The PDK used here is IHP SG13G2 with a modified .lib file: the timing, capacitance and power values were changed, while the .lef, .gds and wire RC files are unchanged. All results below are for the modified .lib, and differ from what the original PDK gives.

==> src/rtl/armored40_rx_lock.sv <==
// Word-lock tracker behind the armored40 decoder: hunts for a run of clean words,
// requests bit slips on failures, and once locked forwards payload and keeps error statistics.
module armored40_rx_lock #(
  parameter int TARGET_CHIP = 2,
  parameter int LOCK_GOOD   = 16,
  parameter int UNLOCK_BAD  = 4,
  parameter int WINDOW      = 64,
  parameter int SLIP_WAIT   = 8
) (
  input  logic        clk,
  input  logic        arst,
  input  logic [32:0] din,
  input  logic        din_valid,
  input  logic        din_fix,
  input  logic        din_fail,
  input  logic        clear_counts,
  output logic [31:0] dout,
  output logic        dout_ctrl,
  output logic        dout_valid,
  output logic        slip,
  output logic        locked,
  output logic [15:0] fix_count,
  output logic [15:0] fail_count,
  output logic [1:0]  dbg_state
);

  localparam int WW = (WINDOW > 2) ? $clog2(WINDOW) : 1;
  localparam int BW = $clog2(UNLOCK_BAD + 1);

  typedef enum logic [1:0] {
    ST_HUNT      = 2'd0,
    ST_SLIP_HOLD = 2'd1,
    ST_LOCKED    = 2'd2
  } state_t;

  // Handshake: din/din_fix/din_fail are sampled only on edges where din_valid=1;
  // dout/dout_ctrl are meaningful only while dout_valid=1 and hold otherwise.
  // There is no backpressure: the block never stalls its input.

  state_t          r_state;
  logic [7:0]      r_good_cnt;
  logic [7:0]      r_slip_cnt;
  logic [WW-1:0]   r_win_cnt;
  logic [BW-1:0]   r_bad_cnt;
  logic [31:0]     r_dout;
  logic            r_dout_ctrl;
  logic            r_dout_valid;
  logic            r_slip;
  logic            r_locked;
  logic [15:0]     r_fix_count;
  logic [15:0]     r_fail_count;

  logic            w_good;
  logic            w_bad;
  logic [7:0]      w_good_next;
  logic [BW-1:0]   w_bad_next;
  logic            w_win_last;
  logic            w_unlock;
  logic            w_fix_inc;
  logic            w_fail_inc;
  logic            w_unused_chip;

  assign w_good        = din_valid & ~din_fail;
  assign w_bad         = din_valid & din_fail;
  assign w_good_next   = r_good_cnt + 8'd1;
  assign w_bad_next    = r_bad_cnt + 1'b1;
  assign w_win_last    = (r_win_cnt == WW'(WINDOW - 1));
  assign w_unlock      = w_bad & (w_bad_next == BW'(UNLOCK_BAD));
  assign w_fix_inc     = (r_state == ST_LOCKED) & w_good & din_fix;
  assign w_fail_inc    = (r_state == ST_LOCKED) & w_bad;
  assign w_unused_chip = (TARGET_CHIP == 0);

  always_ff @(posedge clk or posedge arst) begin
    if (arst) begin
      r_state      <= ST_HUNT;
      r_good_cnt   <= '0;
      r_slip_cnt   <= '0;
      r_win_cnt    <= '0;
      r_bad_cnt    <= '0;
      r_dout       <= '0;
      r_dout_ctrl  <= 1'b0;
      r_dout_valid <= 1'b0;
      r_slip       <= 1'b0;
      r_locked     <= 1'b0;
      r_fix_count  <= '0;
      r_fail_count <= '0;
    end else begin
      r_slip       <= 1'b0;
      r_dout_valid <= 1'b0;
      case (r_state)
        ST_HUNT: begin
          if (w_good) begin
            // The word completing the run only declares lock; it is not forwarded.
            if (w_good_next == 8'(LOCK_GOOD)) begin
              r_state    <= ST_LOCKED;
              r_locked   <= 1'b1;
              r_good_cnt <= '0;
              r_win_cnt  <= '0;
              r_bad_cnt  <= '0;
            end else begin
              r_good_cnt <= w_good_next;
            end
          end else if (w_bad) begin
            r_good_cnt <= '0;
            r_slip     <= 1'b1;
            r_slip_cnt <= '0;
            r_state    <= ST_SLIP_HOLD;
          end
        end
        ST_SLIP_HOLD: begin
          if (r_slip_cnt == 8'(SLIP_WAIT - 1)) begin
            r_state    <= ST_HUNT;
            r_good_cnt <= '0;
            r_slip_cnt <= '0;
          end else begin
            r_slip_cnt <= r_slip_cnt + 8'd1;
          end
        end
        ST_LOCKED: begin
          if (w_unlock) begin
            // Loss of lock re-hunts at the current alignment, so no slip here.
            r_state    <= ST_HUNT;
            r_locked   <= 1'b0;
            r_win_cnt  <= '0;
            r_bad_cnt  <= '0;
            r_good_cnt <= '0;
          end else if (din_valid) begin
            if (w_good) begin
              r_dout       <= din[31:0];
              r_dout_ctrl  <= din[32];
              r_dout_valid <= 1'b1;
            end
            if (w_win_last) begin
              r_win_cnt <= '0;
              r_bad_cnt <= '0;
            end else begin
              r_win_cnt <= r_win_cnt + 1'b1;
              if (w_bad) r_bad_cnt <= w_bad_next;
            end
          end
        end
        default: begin
          r_state  <= ST_HUNT;
          r_locked <= 1'b0;
        end
      endcase

      if (clear_counts)
        r_fix_count <= '0;
      else if (w_fix_inc && (r_fix_count != 16'hFFFF))
        r_fix_count <= r_fix_count + 16'd1;

      if (clear_counts)
        r_fail_count <= '0;
      else if (w_fail_inc && (r_fail_count != 16'hFFFF))
        r_fail_count <= r_fail_count + 16'd1;
    end
  end

  assign dout       = r_dout;
  assign dout_ctrl  = r_dout_ctrl;
  assign dout_valid = r_dout_valid;
  assign slip       = r_slip;
  assign locked     = r_locked;
  assign fix_count  = r_fix_count;
  assign fail_count = r_fail_count;
  assign dbg_state  = r_state;

endmodule

==> config.mk <==
export PLATFORM = ihp-sg13g2
export DESIGN_NAME = armored40_rx_lock
export DESIGN_NICKNAME = d
export VERILOG_FILES = /design/src/rtl/armored40_rx_lock.sv
export SDC_FILE = /design/constraint.sdc
export NUM_CORES = 1
export LEC_CHECK = 0
export BUFFER_PORTS_ARGS = -buffer_cell sg13g2_buf_2
export CAP_MARGIN = 20
export CORE_MARGIN = 17
export CORE_UTILIZATION = 34
export DETAILED_ROUTE_END_ITERATION = 16
export LIB_FILES = /design/modified/sg13g2_stdcell_typ_1p20V_25C.lib
export PLACE_DENSITY = 0.61
export SYNTH_ARGS = -nofsm -noshare
export SYNTH_HDL_FRONTEND = slang
export SYNTH_SLANG_ARGS = --single-unit
==> constraint.sdc <==
create_clock -name clk -period 2.04 [get_ports clk]
set_input_delay 0.204 -clock clk [delete_from_list [all_inputs] [get_ports clk]]
set_output_delay 0.204 -clock clk [all_outputs]
set_load 0.02 [all_outputs]
==> ihp-sg13g2_excerpts/config.mk <==
# Some lines of ihp-sg13g2/config.mk
# A value set with ?= is a default, which the design's own settings replace.
export DONT_USE_CELLS += \
sg13g2_lgcp_1 \
sg13g2_sighold \
sg13g2_slgcp_1 \
sg13g2_dfrbp_2
export IO_PLACER_V ?= Metal2
export IO_PLACER_H ?= Metal3
export MIN_ROUTING_LAYER    ?= Metal2
export MAX_ROUTING_LAYER    ?= Metal5
==> ihp-sg13g2_excerpts/tech.lef <==
# Some lines of ihp-sg13g2/lef/sg13g2_tech.lef
LAYER Metal2
  TYPE ROUTING ;
  DIRECTION VERTICAL ;
  PITCH 0.48 ;
  WIDTH 0.20 ;
END Metal2
LAYER Metal3
  TYPE ROUTING ;
  DIRECTION HORIZONTAL ;
  PITCH 0.42 ;
  WIDTH 0.20 ;
END Metal3
LAYER Metal4
  TYPE ROUTING ;
  DIRECTION VERTICAL ;
  PITCH 0.48 ;
  WIDTH 0.20 ;
END Metal4
LAYER Metal5
  TYPE ROUTING ;
  DIRECTION HORIZONTAL ;
  PITCH 0.42 ;
  WIDTH 0.20 ;
END Metal5
# Some lines of ihp-sg13g2/lef/sg13g2_stdcell.lef
SITE CoreSite
  CLASS CORE ;
  SIZE 0.48 BY 3.78 ;
END CoreSite
==> ihp-sg13g2_excerpts/setRC.tcl <==
# Some lines of ihp-sg13g2/setRC.tcl
# Resistance in kohm and capacitance in pF, per um of wire. Final timing uses extracted values instead.
set_layer_rc -layer Metal2 -resistance 2.53519E-03 -capacitance 1.69121E-04
set_layer_rc -layer Metal3 -resistance 1.54329E-03 -capacitance 1.82832E-04
set_layer_rc -layer Metal4 -resistance 6.31424E-04 -capacitance 1.66454E-04
set_layer_rc -layer Metal5 -resistance 6.84051E-04 -capacitance 8.57431E-05
set_wire_rc -signal -resistance 2.07259E-03 -capacitance 1.73072E-04
set_wire_rc -clock -resistance 2.48603E-03 -capacitance 1.44812E-04
==> ihp-sg13g2_excerpts/modified/cells.lib <==
/* modified .lib (not the original values) */
/* An excerpt, not the whole library; the values are the modified ones that the flow read. It holds,
   for a selection of cell families, the type with the most instances after synthesis. It also
   covers part of the worst setup path after synthesis. Delay tables are given for some arcs of that
   path, cut to the rows and columns near its slews and loads. Of an arc's conditions, only those
   that set its delay on the path are kept. The other tables are samples, cut to their first index
   points. Everything else is left out. */
/* /design/modified/sg13g2_stdcell_typ_1p20V_25C.lib (modified) */
library (sg13g2_stdcell_typ_1p20V_25C) {
  delay_model : table_lookup;
  capacitive_load_unit (1,pf);
  leakage_power_unit : "1pW";
  time_unit : "1ns";
  voltage_unit : "1V";
  input_threshold_pct_fall : 50;
  input_threshold_pct_rise : 50;
  nom_voltage : 1.2;
  output_threshold_pct_fall : 50;
  output_threshold_pct_rise : 50;
  slew_lower_threshold_pct_fall : 20;
  slew_lower_threshold_pct_rise : 20;
  slew_upper_threshold_pct_fall : 80;
  slew_upper_threshold_pct_rise : 80;
  power_lut_template (POWER_7x7ds1) {
    variable_1 : input_transition_time;
    variable_2 : total_output_net_capacitance;
  }
  lu_table_template (TIMING_DELAY_7x7ds1) {
    variable_1 : input_net_transition;
    variable_2 : total_output_net_capacitance;
  }
  power_lut_template (passive_POWER_7x1ds1) {
    variable_1 : input_transition_time;
  }
  cell (sg13g2_a21oi_1) {
    area : 9.072;
    cell_leakage_power : 78.9891;
    pin (Y) {
      direction : "output";
      function : "!((A1*A2)+B1)";
      max_capacitance : 0.3;
      timing () {
        related_pin : "A1";
        timing_sense : negative_unate;
        timing_type : combinational;
        cell_rise (TIMING_DELAY_7x7ds1) {
          index_1 ("0.0186, 0.0966");
          index_2 ("0.001, 0.0234");
          values ( \
            "0.0450338, 0.171555", \
            "0.0697419, 0.202716" \
          );
        }
      }
    }
    pin (A1) {
      direction : "input";
      capacitance : 0.00256183;
    }
    pin (A2) {
      direction : "input";
      capacitance : 0.00259207;
    }
    pin (B1) {
      direction : "input";
      capacitance : 0.00244655;
    }
  }
  cell (sg13g2_and2_1) {
    area : 9.072;
    cell_leakage_power : 85.3182;
    pin (X) {
      direction : "output";
      function : "(A*B)";
      max_capacitance : 0.3;
      timing () {
        related_pin : "A";
        timing_sense : positive_unate;
        timing_type : combinational;
        cell_rise (TIMING_DELAY_7x7ds1) {
          index_1 ("0.0186, 0.0966, 0.174");
          index_2 ("0.001, 0.0234");
          values ( \
            "0.0550269, 0.112118", \
            "0.0817444, 0.139643", \
            "0.0992771, 0.157862" \
          );
        }
      }
    }
    pin (A) {
      direction : "input";
      capacitance : 0.00277139;
    }
    pin (B) {
      direction : "input";
      capacitance : 0.00276437;
    }
  }
  cell (sg13g2_buf_1) {
    area : 7.2576;
    cell_leakage_power : 78.3251;
    pin (X) {
      direction : "output";
      function : "A";
      max_capacitance : 0.3;
    }
    pin (A) {
      direction : "input";
      capacitance : 0.00217285;
    }
  }
  cell (sg13g2_buf_4) {
    area : 14.5152;
    pin (X) {
      direction : "output";
      function : "A";
      max_capacitance : 1.2;
      timing () {
        related_pin : "A";
        timing_sense : positive_unate;
        timing_type : combinational;
        cell_fall (TIMING_DELAY_7x7ds1) {
          index_1 ("0.0186, 0.0966");
          index_2 ("0.001, 0.0936");
          values ( \
            "0.046209, 0.093718", \
            "0.0738854, 0.122141" \
          );
        }
      }
    }
    pin (A) {
      direction : "input";
      capacitance : 0.00355406;
    }
  }
  cell (sg13g2_dfrbpq_1) {
    area : 48.9888;
    cell_leakage_power : 280.784;
    pin (Q) {
      direction : "output";
      function : "IQ";
      max_capacitance : 0.3;
      timing () {
        related_pin : "CLK";
        timing_sense : non_unate;
        timing_type : rising_edge;
        cell_fall (TIMING_DELAY_7x7ds1) {
          index_1 ("0.0186, 0.0966, 0.174");
          index_2 ("0.001, 0.0234, 0.039");
          values ( \
            "0.114171, 0.154747, 0.180361", \
            "0.142002, 0.182671, 0.208386", \
            "0.160711, 0.201359, 0.227046" \
          );
        }
      }
    }
    pin (CLK) {
      direction : "input";
      capacitance : 0.00227114;
      internal_power () {
        rise_power (passive_POWER_7x1ds1) {
          index_1 ("0.0186, 0.0966");
          values ( \
            "0.00983165, 0.00948784" \
          );
        }
      }
    }
    pin (D) {
      direction : "input";
      capacitance : 0.00116409;
    }
    pin (RESET_B) {
      direction : "input";
      capacitance : 0.00417106;
    }
    ff (IQ,IQN) {
      clear : "RESET_B'";
      clocked_on : "CLK";
      next_state : "D";
    }
  }
  cell (sg13g2_inv_1) {
    area : 5.4432;
    cell_leakage_power : 53.5527;
    pin (Y) {
      direction : "output";
      function : "!(A)";
      max_capacitance : 0.3;
      timing () {
        related_pin : "A";
        timing_sense : negative_unate;
        timing_type : combinational;
        cell_rise (TIMING_DELAY_7x7ds1) {
          index_1 ("0.0186, 0.0966, 0.174");
          index_2 ("0.001, 0.0234");
          values ( \
            "0.0187139, 0.0772562", \
            "0.0362484, 0.115915", \
            "0.045008, 0.146537" \
          );
        }
      }
    }
    pin (A) {
      direction : "input";
      capacitance : 0.00272408;
    }
  }
  cell (sg13g2_mux2_1) {
    area : 18.144;
    cell_leakage_power : 145.34;
    pin (X) {
      direction : "output";
      function : "(!S*A0)+(S*A1)";
      max_capacitance : 0.3;
      timing () {
        related_pin : "S";
        timing_sense : negative_unate;
        timing_type : combinational;
        when : "(A0 * !A1)";
        cell_fall (TIMING_DELAY_7x7ds1) {
          index_1 ("0.0186, 0.0966, 0.174");
          index_2 ("0.001, 0.0234, 0.039");
          values ( \
            "0.137221, 0.202637, 0.238403", \
            "0.170272, 0.235617, 0.271504", \
            "0.191333, 0.256561, 0.292595" \
          );
        }
      }
      internal_power () {
        related_pin : "S";
        rise_power (POWER_7x7ds1) {
          index_1 ("0.0186, 0.0966");
          index_2 ("0.001, 0.0234, 0.039");
          values ( \
            "0.0123444, 0.012862, 0.0128994", \
            "0.0122202, 0.0127116, 0.012791" \
          );
        }
      }
    }
    pin (A0) {
      direction : "input";
      capacitance : 0.00289177;
    }
    pin (A1) {
      direction : "input";
      capacitance : 0.00299999;
    }
    pin (S) {
      direction : "input";
      capacitance : 0.00525232;
    }
  }
  cell (sg13g2_nand2b_1) {
    area : 9.072;
    pin (Y) {
      direction : "output";
      function : "!(!A_N*B)";
      max_capacitance : 0.3;
      timing () {
        related_pin : "A_N";
        timing_sense : positive_unate;
        timing_type : combinational;
        cell_fall (TIMING_DELAY_7x7ds1) {
          index_1 ("0.0186, 0.0966");
          index_2 ("0.001, 0.0234, 0.039");
          values ( \
            "0.0419757, 0.10632, 0.149253", \
            "0.0635549, 0.128296, 0.171332" \
          );
        }
      }
    }
    pin (A_N) {
      direction : "input";
      capacitance : 0.00159195;
    }
    pin (B) {
      direction : "input";
      capacitance : 0.00214801;
    }
  }
  cell (sg13g2_nand3_1) {
    area : 9.072;
    cell_leakage_power : 39.2332;
    pin (Y) {
      direction : "output";
      function : "!(A*B*C)";
      max_capacitance : 0.3;
    }
    pin (A) {
      direction : "input";
      capacitance : 0.00204464;
    }
    pin (B) {
      direction : "input";
      capacitance : 0.00213674;
    }
    pin (C) {
      direction : "input";
      capacitance : 0.00211521;
    }
  }
  cell (sg13g2_nor2_1) {
    area : 7.2576;
    cell_leakage_power : 70.485;
    pin (Y) {
      direction : "output";
      function : "!(A+B)";
      max_capacitance : 0.3;
    }
    pin (A) {
      direction : "input";
      capacitance : 0.00218929;
    }
    pin (B) {
      direction : "input";
      capacitance : 0.00210172;
    }
  }
  cell (sg13g2_nor3_2) {
    area : 16.3296;
    pin (Y) {
      direction : "output";
      function : "!(A+B+C)";
      max_capacitance : 0.6;
      timing () {
        related_pin : "C";
        timing_sense : negative_unate;
        timing_type : combinational;
        cell_rise (TIMING_DELAY_7x7ds1) {
          index_1 ("0.0186, 0.0966");
          index_2 ("0.001, 0.0468");
          values ( \
            "0.0305566, 0.167327", \
            "0.0458881, 0.186674" \
          );
        }
      }
    }
    pin (A) {
      direction : "input";
      capacitance : 0.00414698;
    }
    pin (B) {
      direction : "input";
      capacitance : 0.0041413;
    }
    pin (C) {
      direction : "input";
      capacitance : 0.00401173;
    }
  }
  cell (sg13g2_o21ai_1) {
    area : 9.072;
    cell_leakage_power : 97.5128;
    pin (Y) {
      direction : "output";
      function : "!((A1+A2)*B1)";
      max_capacitance : 0.3;
      timing () {
        related_pin : "A1";
        timing_sense : negative_unate;
        timing_type : combinational;
        cell_rise (TIMING_DELAY_7x7ds1) {
          index_1 ("0.0186, 0.0966");
          index_2 ("0.001, 0.0234");
          values ( \
            "0.0648363, 0.216918", \
            "0.0924879, 0.248351" \
          );
        }
      }
      internal_power () {
        related_pin : "B1";
        rise_power (POWER_7x7ds1) {
          index_1 ("0.0186, 0.0966");
          index_2 ("0.001, 0.0234");
          values ( \
            "0.00277909, 0.00362184", \
            "0.00252741, 0.00323452" \
          );
        }
      }
    }
    pin (A1) {
      direction : "input";
      capacitance : 0.00300068;
    }
    pin (A2) {
      direction : "input";
      capacitance : 0.00297313;
    }
    pin (B1) {
      direction : "input";
      capacitance : 0.00285657;
    }
  }
  cell (sg13g2_or2_1) {
    area : 9.072;
    cell_leakage_power : 56.2985;
    pin (X) {
      direction : "output";
      function : "(A+B)";
      max_capacitance : 0.3;
    }
    pin (A) {
      direction : "input";
      capacitance : 0.00182687;
    }
    pin (B) {
      direction : "input";
      capacitance : 0.00169987;
    }
  }
  cell (sg13g2_or4_1) {
    area : 14.5152;
    pin (X) {
      direction : "output";
      function : "(A+B+C+D)";
      max_capacitance : 0.3;
      timing () {
        related_pin : "A";
        timing_sense : positive_unate;
        timing_type : combinational;
        cell_fall (TIMING_DELAY_7x7ds1) {
          index_1 ("0.0186, 0.0966, 0.174");
          index_2 ("0.001, 0.0234");
          values ( \
            "0.160239, 0.235031", \
            "0.182759, 0.257532", \
            "0.199003, 0.274315" \
          );
        }
      }
    }
    pin (A) {
      direction : "input";
      capacitance : 0.00191501;
    }
    pin (B) {
      direction : "input";
      capacitance : 0.00184789;
    }
    pin (C) {
      direction : "input";
      capacitance : 0.00182365;
    }
    pin (D) {
      direction : "input";
      capacitance : 0.00176289;
    }
  }
  cell (sg13g2_xnor2_1) {
    area : 14.5152;
    cell_leakage_power : 118.808;
    pin (Y) {
      direction : "output";
      function : "!(A^B)";
      max_capacitance : 0.3;
      timing () {
        related_pin : "A";
        timing_sense : non_unate;
        timing_type : combinational;
        cell_rise (TIMING_DELAY_7x7ds1) {
          index_1 ("0.0186, 0.0966");
          index_2 ("0.001, 0.0234");
          values ( \
            "0.0576599, 0.1976", \
            "0.0868541, 0.231698" \
          );
        }
      }
    }
    pin (A) {
      direction : "input";
      capacitance : 0.00528448;
    }
    pin (B) {
      direction : "input";
      capacitance : 0.00478301;
    }
  }
}
Results with the modified .lib:
Word-level counts from Yosys, hierarchy flattened
Index checks and enable logic that the tools add are counted.

Reduce and logical (&&, ||, !) cells: 15. Muxes and demuxes: 43. Add/sub/neg operators: 6. Bitwise logic cells: 9. Equality and inequality tests: 18.

Operators by type and width (number): 16-bit two-way mux (4); 8-bit two-way mux (7); 16-bit by 1-bit adder with 16-bit output (second input constant) (2); 16-bit != test (second input constant) (2); 6-bit two-way mux (5); 8-bit one-hot mux with 3 select lines (1); 4-bit AND reduction (5); 3-bit two-way mux (6); 8-bit by 1-bit adder with 8-bit output (second input constant) (2); 8-bit one-hot mux with 2 select lines (1); 2-bit != test (second input constant) (6); 6-bit one-hot mux with 2 select lines (1); 1-bit two-way mux (10); 2-bit two-way mux (5); 3-bit != test (second input constant) (3); 8-bit by 3-bit == test with 1-bit output (second input constant) (1); 8-bit by 5-bit == test with 1-bit output (second input constant) (1); 2-bit nonzero test (4); 6-bit by 1-bit adder with 6-bit output (second input constant) (1); 1-bit bitwise AND (6); 6-bit == test (second input constant) (1); 2-bit one-hot mux with 3 select lines (1); 3-bit one-hot mux with 2 select lines (1); 5-bit AND reduction (1); 11 further kinds (14).

Bits of input ports: 39. Logic and storage cells: 103. Output and inout bits: 70. Flip-flop bits (word level): 95.

Depth between registers and ports, before layout
Depth in word-level cells: 7. Depth in mapped cells: 8.

Worst setup path before layout
Ideal clock, no wire load.

Path type: reg2reg. Start: register r_state[0], in the netlist dbg_state[0]. End: register r_fail_count[13], in the netlist fail_count[13]. Setup slack: 1.100 ns. Data required time: 1.950 ns. Path buffers: 3. Arrival time: 0.850 ns. Stages on the path, launching flop included: 9. Library setup time: 0.090 ns. Period minus slack after synthesis: 0.940 ns. Cells stage by stage: dfrbpq_1 buf_8 nand2b_1 buf_4 or4_1 buf_4 nor3_2 and2_1 mux2_1.

Cells in the longest elaborated chain, start to end: 4.

Ends and longest elaborated chain: start, declared (RTL line 40) `state_t r_state;`; start signal, assigned (RTL line 75) `r_state <= ST_HUNT;`; start signal, assigned (RTL line 95) `r_state <= ST_LOCKED;`; start signal, assigned (RTL line 107) `r_state <= ST_SLIP_HOLD;`; 2-bit == test (RTL line 70) `assign w_fail_inc = (r_state == ST_LOCKED) & w_bad;`; 1-bit bitwise AND (RTL line 70); 1-bit logical AND (RTL line 155) `else if (w_fail_inc && (r_fail_count != 16'hFFFF))`; 2-bit nonzero test (no line); end signal, assigned (RTL line 156) `r_fail_count <= r_fail_count + 16'd1;`; end, declared (RTL line 51) `logic [15:0] r_fail_count;`.

No other way between the ends. A chain may end at the register's enable or synchronous reset.

Worst setup path after layout
Start: register r_state[0], in the netlist dbg_state[0]. End: register r_dout[24], in the netlist dout[24].

Cells in the longest elaborated chain, start to end: 2.

Ends and longest elaborated chain: 2-bit == test (RTL line 90) `case (r_state)`; 4-bit AND reduction (no line); end signal, assigned (RTL line 129) `r_dout <= din[31:0];`; end, declared (RTL line 45) `logic [31:0] r_dout;`.

No other way between the ends.

Cells and area after synthesis, for the excerpt's cell types
Instances and area: dfrbpq_1 (number 95, area 4653.9 sq um); mux2_1 (number 41, area 743.9 sq um); o21ai_1 (number 36, area 326.6 sq um); nor2_1 (number 36, area 261.3 sq um); inv_1 (number 29, area 157.9 sq um); a21oi_1 (number 27, area 244.9 sq um); nand3_1 (number 24, area 217.7 sq um); buf_1 (number 17, area 123.4 sq um); and2_1 (number 11, area 99.8 sq um); xnor2_1 (number 9, area 130.6 sq um); nand2b_1 (number 6, area 54.4 sq um); or2_1 (number 6, area 54.4 sq um); nor3_2 (number 4, area 65.3 sq um); buf_4 (number 4, area 58.1 sq um); or4_1 (number 3, area 43.5 sq um); other types (16) (number 106, area 1117.4 sq um); all cells (number 454, area 8353.2 sq um).

Slew, load and delay along the worst setup path after synthesis
Ideal clock, no wire load.

Path type: reg2reg. Launch clock arrival: 0.0000 ns.

Arcs: dfrbpq_1 (timing arc CLK -> Q, transitions rise -> fall, slew at the input 0.0000 ns, output load 0.0281 pF, arc delay 0.1558 ns); buf_8 (timing arc A -> X, transitions fall -> fall, slew at the input 0.0685 ns, output load 0.0144 pF, arc delay 0.0678 ns); nand2b_1 (timing arc A_N -> Y, transitions fall -> fall, slew at the input 0.0168 ns, output load 0.0034 pF, arc delay 0.0484 ns); buf_4 (timing arc A -> X, transitions fall -> fall, slew at the input 0.0286 ns, output load 0.0125 pF, arc delay 0.0557 ns); or4_1 (timing arc A -> X, transitions fall -> fall, slew at the input 0.0186 ns, output load 0.0034 pF, arc delay 0.1683 ns); buf_4 (timing arc A -> X, transitions fall -> fall, slew at the input 0.0373 ns, output load 0.0167 pF, arc delay 0.0610 ns); nor3_2 (timing arc C -> Y, transitions fall -> rise, slew at the input 0.0210 ns, output load 0.0104 pF, arc delay 0.0590 ns); and2_1 (timing arc A -> X, transitions rise -> rise, slew at the input 0.0673 ns, output load 0.0074 pF, arc delay 0.0883 ns); mux2_1 (timing arc S -> X, transitions rise -> fall, slew at the input 0.0373 ns, output load 0.0012 pF, arc delay 0.1456 ns).

Arrival time: 0.8498 ns. Data required time: 1.9502 ns. Setup slack: 1.1004 ns.

Results with the modified .lib:
==> impl_metrics.tcl <==
set metrics [dict create \
    tritoncts "built" \
    rrSetupSlack_ns 0.96 \
    worstMarginPinSlew_ns 0.234 \
    fin_util_pct 42.6 \
    pre_cts_slack_ns 0.802 \
    setup_ws_ns 0.962 \
    htree_levels 4 \
    yosysWarnings 1 \
    die_h_um 191 \
    clock_sinks 95 \
    via_count 3585 \
    clock-root-buffer "buf_8" \
    finClkSkew_ns 0.00439 \
    worst_r2r_path_depth 5 \
    timing.fmax_mhz 927 \
    fin_crit_sh_pct 52.9 \
    gp_congestion 0.497 \
    antenna_found_initial 0 \
    grt_overflow_total 0 \
    setup_tns_ns 0 \
    synth.distinct_cells 31 \
    firstDrtPassIters 4 \
    wirelength_mm 16.0 \
    critPathKind "reg2reg" \
    fin_crit_ns 1.08 \
    cp.arrival_ns 1.19 \
    numPortBuffers 108 \
    final_nets 624 \
    cts_resized 0 \
    grt_start_max_net_pins 17 \
    yosysSeqAreaShare_pct 55.7 \
    postCtsHoldBufs 0 \
    violations "fanout limit" \
    grt_setup_unrepaired "false" \
    via_per_inst 6.14 \
    grt_pass1_vias 3699 \
    outcome "finished with violations" \
    tap_cells 0 \
    syn_inst 454 \
    cp-start-kind "flip-flop" \
    finalNonFillerCells 584 \
    finalSetupViolCount 0 \
    rows 40 \
    switching_share_pct 14.4 \
    hpwl_mm 12.5 \
    peakVddDrop_mv 10.4 \
    drtIter0Drc 130 \
    design_area_mm2 0.0101 \
    die_area_mm2 0.0364 \
    required_ns 2.15 \
    cap_violations 0 \
    crit_path_start "dbg_state[0]$_DFFE_PP0P_" \
    layout_common_cells "buf_2 (109), dfrbpq_1 (95), mux2_1 (41)" \
    ant_nets 0 \
    dieWidth_um 191 \
    post-cts-setup-buffers 0 \
    hold_viol 0 \
    critPathMaxFanout 8 \
    power_mw 5.21 \
    p_int_mw 4.46 \
    dp.cells 566 \
    p_switching_uw 748 \
    drive_above_1_share_pct 22.8 \
    worstReg2RegEnd "dout[24]$_DFFE_PP0P_" \
    cts.clk_slew.worst_paths_ns 0.02 \
    relSlewSlack_pct 90.7 \
    route.detailed.drc 0 \
    final_common_cell "buf_2" \
    track_usage_pct 5.81 \
    syn_nets 493 \
    cts_buffers 17 \
    hold_ws_ns 0.109 \
    p_leak_nw 473 \
    coreArea_mm2 0.0236 \
    start_util_pct 35.4 \
    wire_per_inst_um 27.3 \
    yosys_register_bits 95 \
    endpoint "dout[24]$_DFFE_PP0P_" \
    insertion_delay_ns 0.20 \
    hp-class "in2reg" \
    seq_power_share_pct 46.9 \
    clkPwrFrac_pct 45.7 \
    n_antenna_cell 0 \
    io_pins 109 \
    drv_fanout 1 \
    netlist_area_mm2 0.00835 \
    combPwrFrac_pct 7.4 \
    grt_pass1_wl_mm 24.4 \
    power.density_mw_per_mm2 518 \
    syn_area_per_cell_um2 18.4 \
    reg2reg_from "dbg_state[0]$_DFFE_PP0P_" \
    critPathCaptureType "flip-flop" \
    clock_path_buffers 2 \
    maxSlewViolCount 0 \
    areaGrowthSynthToFinish_pct 20.3 \
    place_area_mm2 0.00929 \
]
## critical path, cell delays in order, from the launching register on
cell and delay [ns]:
dfrbpq_1 0.13, nand2b_1 0.10, nor2_1 0.18, buf_1 0.19
buf_1 0.19, mux2_1 0.20
## synthesized netlist by cell type
cell type	count	area, um^2
nand3_1	24	218
a221oi_1	1	14.5
or4_1	3	43.5
nand4_1	7	76.2
nand3b_1	3	38.1
xnor2_1	9	131
and4_1	5	72.6
buf_8	2	47.2
buf_4	4	58.1
or2_1	6	54.4
and3_1	4	50.8
mux2_1	41	744
nand2_1	22	160
nor4_2	2	43.5
nor3_2	4	65.3
a21oi_2	1	14.5
inv_1	29	158
a21o_1	8	102
buf_2	5	45.4
o21ai_1	36	327
dfrbpq_1	95	4650
or3_1	3	38.1
nor3_1	20	181
a21oi_1	27	245
nor4_1	7	76.2
buf_1	17	123
and2_1	11	99.8
nor2_1	36	261
a22oi_1	7	75.9
nor2b_1	9	81.6
nand2b_1	6	54.4
## cell type report
| class | instances | area [um^2] |
|---|---|---|
| clock buffer | 18 | 758 |
| fill | 1415 | 13500 |
| inverter | 29 | 158 |
| multi-input combinational | 302 | 3270 |
| sequential | 95 | 4650 |
| timing repair buffer | 140 | 1210 |
## cell families (layout without fill, tap and decap cells)
kind of cell	Yosys count	count (layout)	synth area share, %
XOR/XNOR	9	9	1.56
multiplexers	41	41	8.91
AO/OA/AOI/OAI	80	80	9.32
AND/OR/NAND/NOR	172	172	19.3
flip-flops	95	95	55.7
buffers and inverters	57	187	5.17
## power by group through the flow
stage	combinational, mW	sequential, mW	clock, mW
after floorplan	0.282	2.45	0
after global placement	0.383	2.45	0
after detailed placement	0.388	2.45	0
after CTS	0.390	2.44	2.41
after global routing	0.428	2.45	2.48
final	0.387	2.44	2.38
## flip-flops by register name (all words and copies together), names as in the netlist
| signal | cells |
|---|---|
| dbg_state | 2 |
| fail_count | 16 |
| dout_valid | 1 |
| dout | 32 |
| r_win_cnt | 6 |
| r_good_cnt | 8 |
| dout_ctrl | 1 |
| r_slip_cnt | 8 |
| locked | 1 |
| slip | 1 |
| r_bad_cnt | 3 |
| fix_count | 16 |
## metal layers
metal   track usage [%]  routed length (um)  up-vias
Metal1                -                   -     1917
Metal2             14.0                8410     1630
Metal3             9.68                7450       38
Metal4                0                 104        0
Metal5                0                   0        -
## worst min-delay path by stage
| stage | start | depth (start not counted) | slack (ns) | endpoint |
|---|---|---|---|---|
| floorplan | r_bad_cnt[2]$_DFFE_PP0P_ | 2 | 0.20 | r_bad_cnt[2]$_DFFE_PP0P_ |
| global route | clear_counts | 2 | 0.10 | fix_count[0]$_DFFE_PP0P_ |
| global placement | r_bad_cnt[2]$_DFFE_PP0P_ | 2 | 0.21 | r_bad_cnt[2]$_DFFE_PP0P_ |
| detailed placement | r_slip_cnt[7]$_DFFE_PP0P_ | 2 | 0.22 | r_slip_cnt[7]$_DFFE_PP0P_ |
| CTS | clear_counts | 2 | 0.1 | fix_count[0]$_DFFE_PP0P_ |
| finish | clear_counts | 2 | 0.11 | fix_count[0]$_DFFE_PP0P_ |
Note: power is estimated with default switching activity, not from simulation.
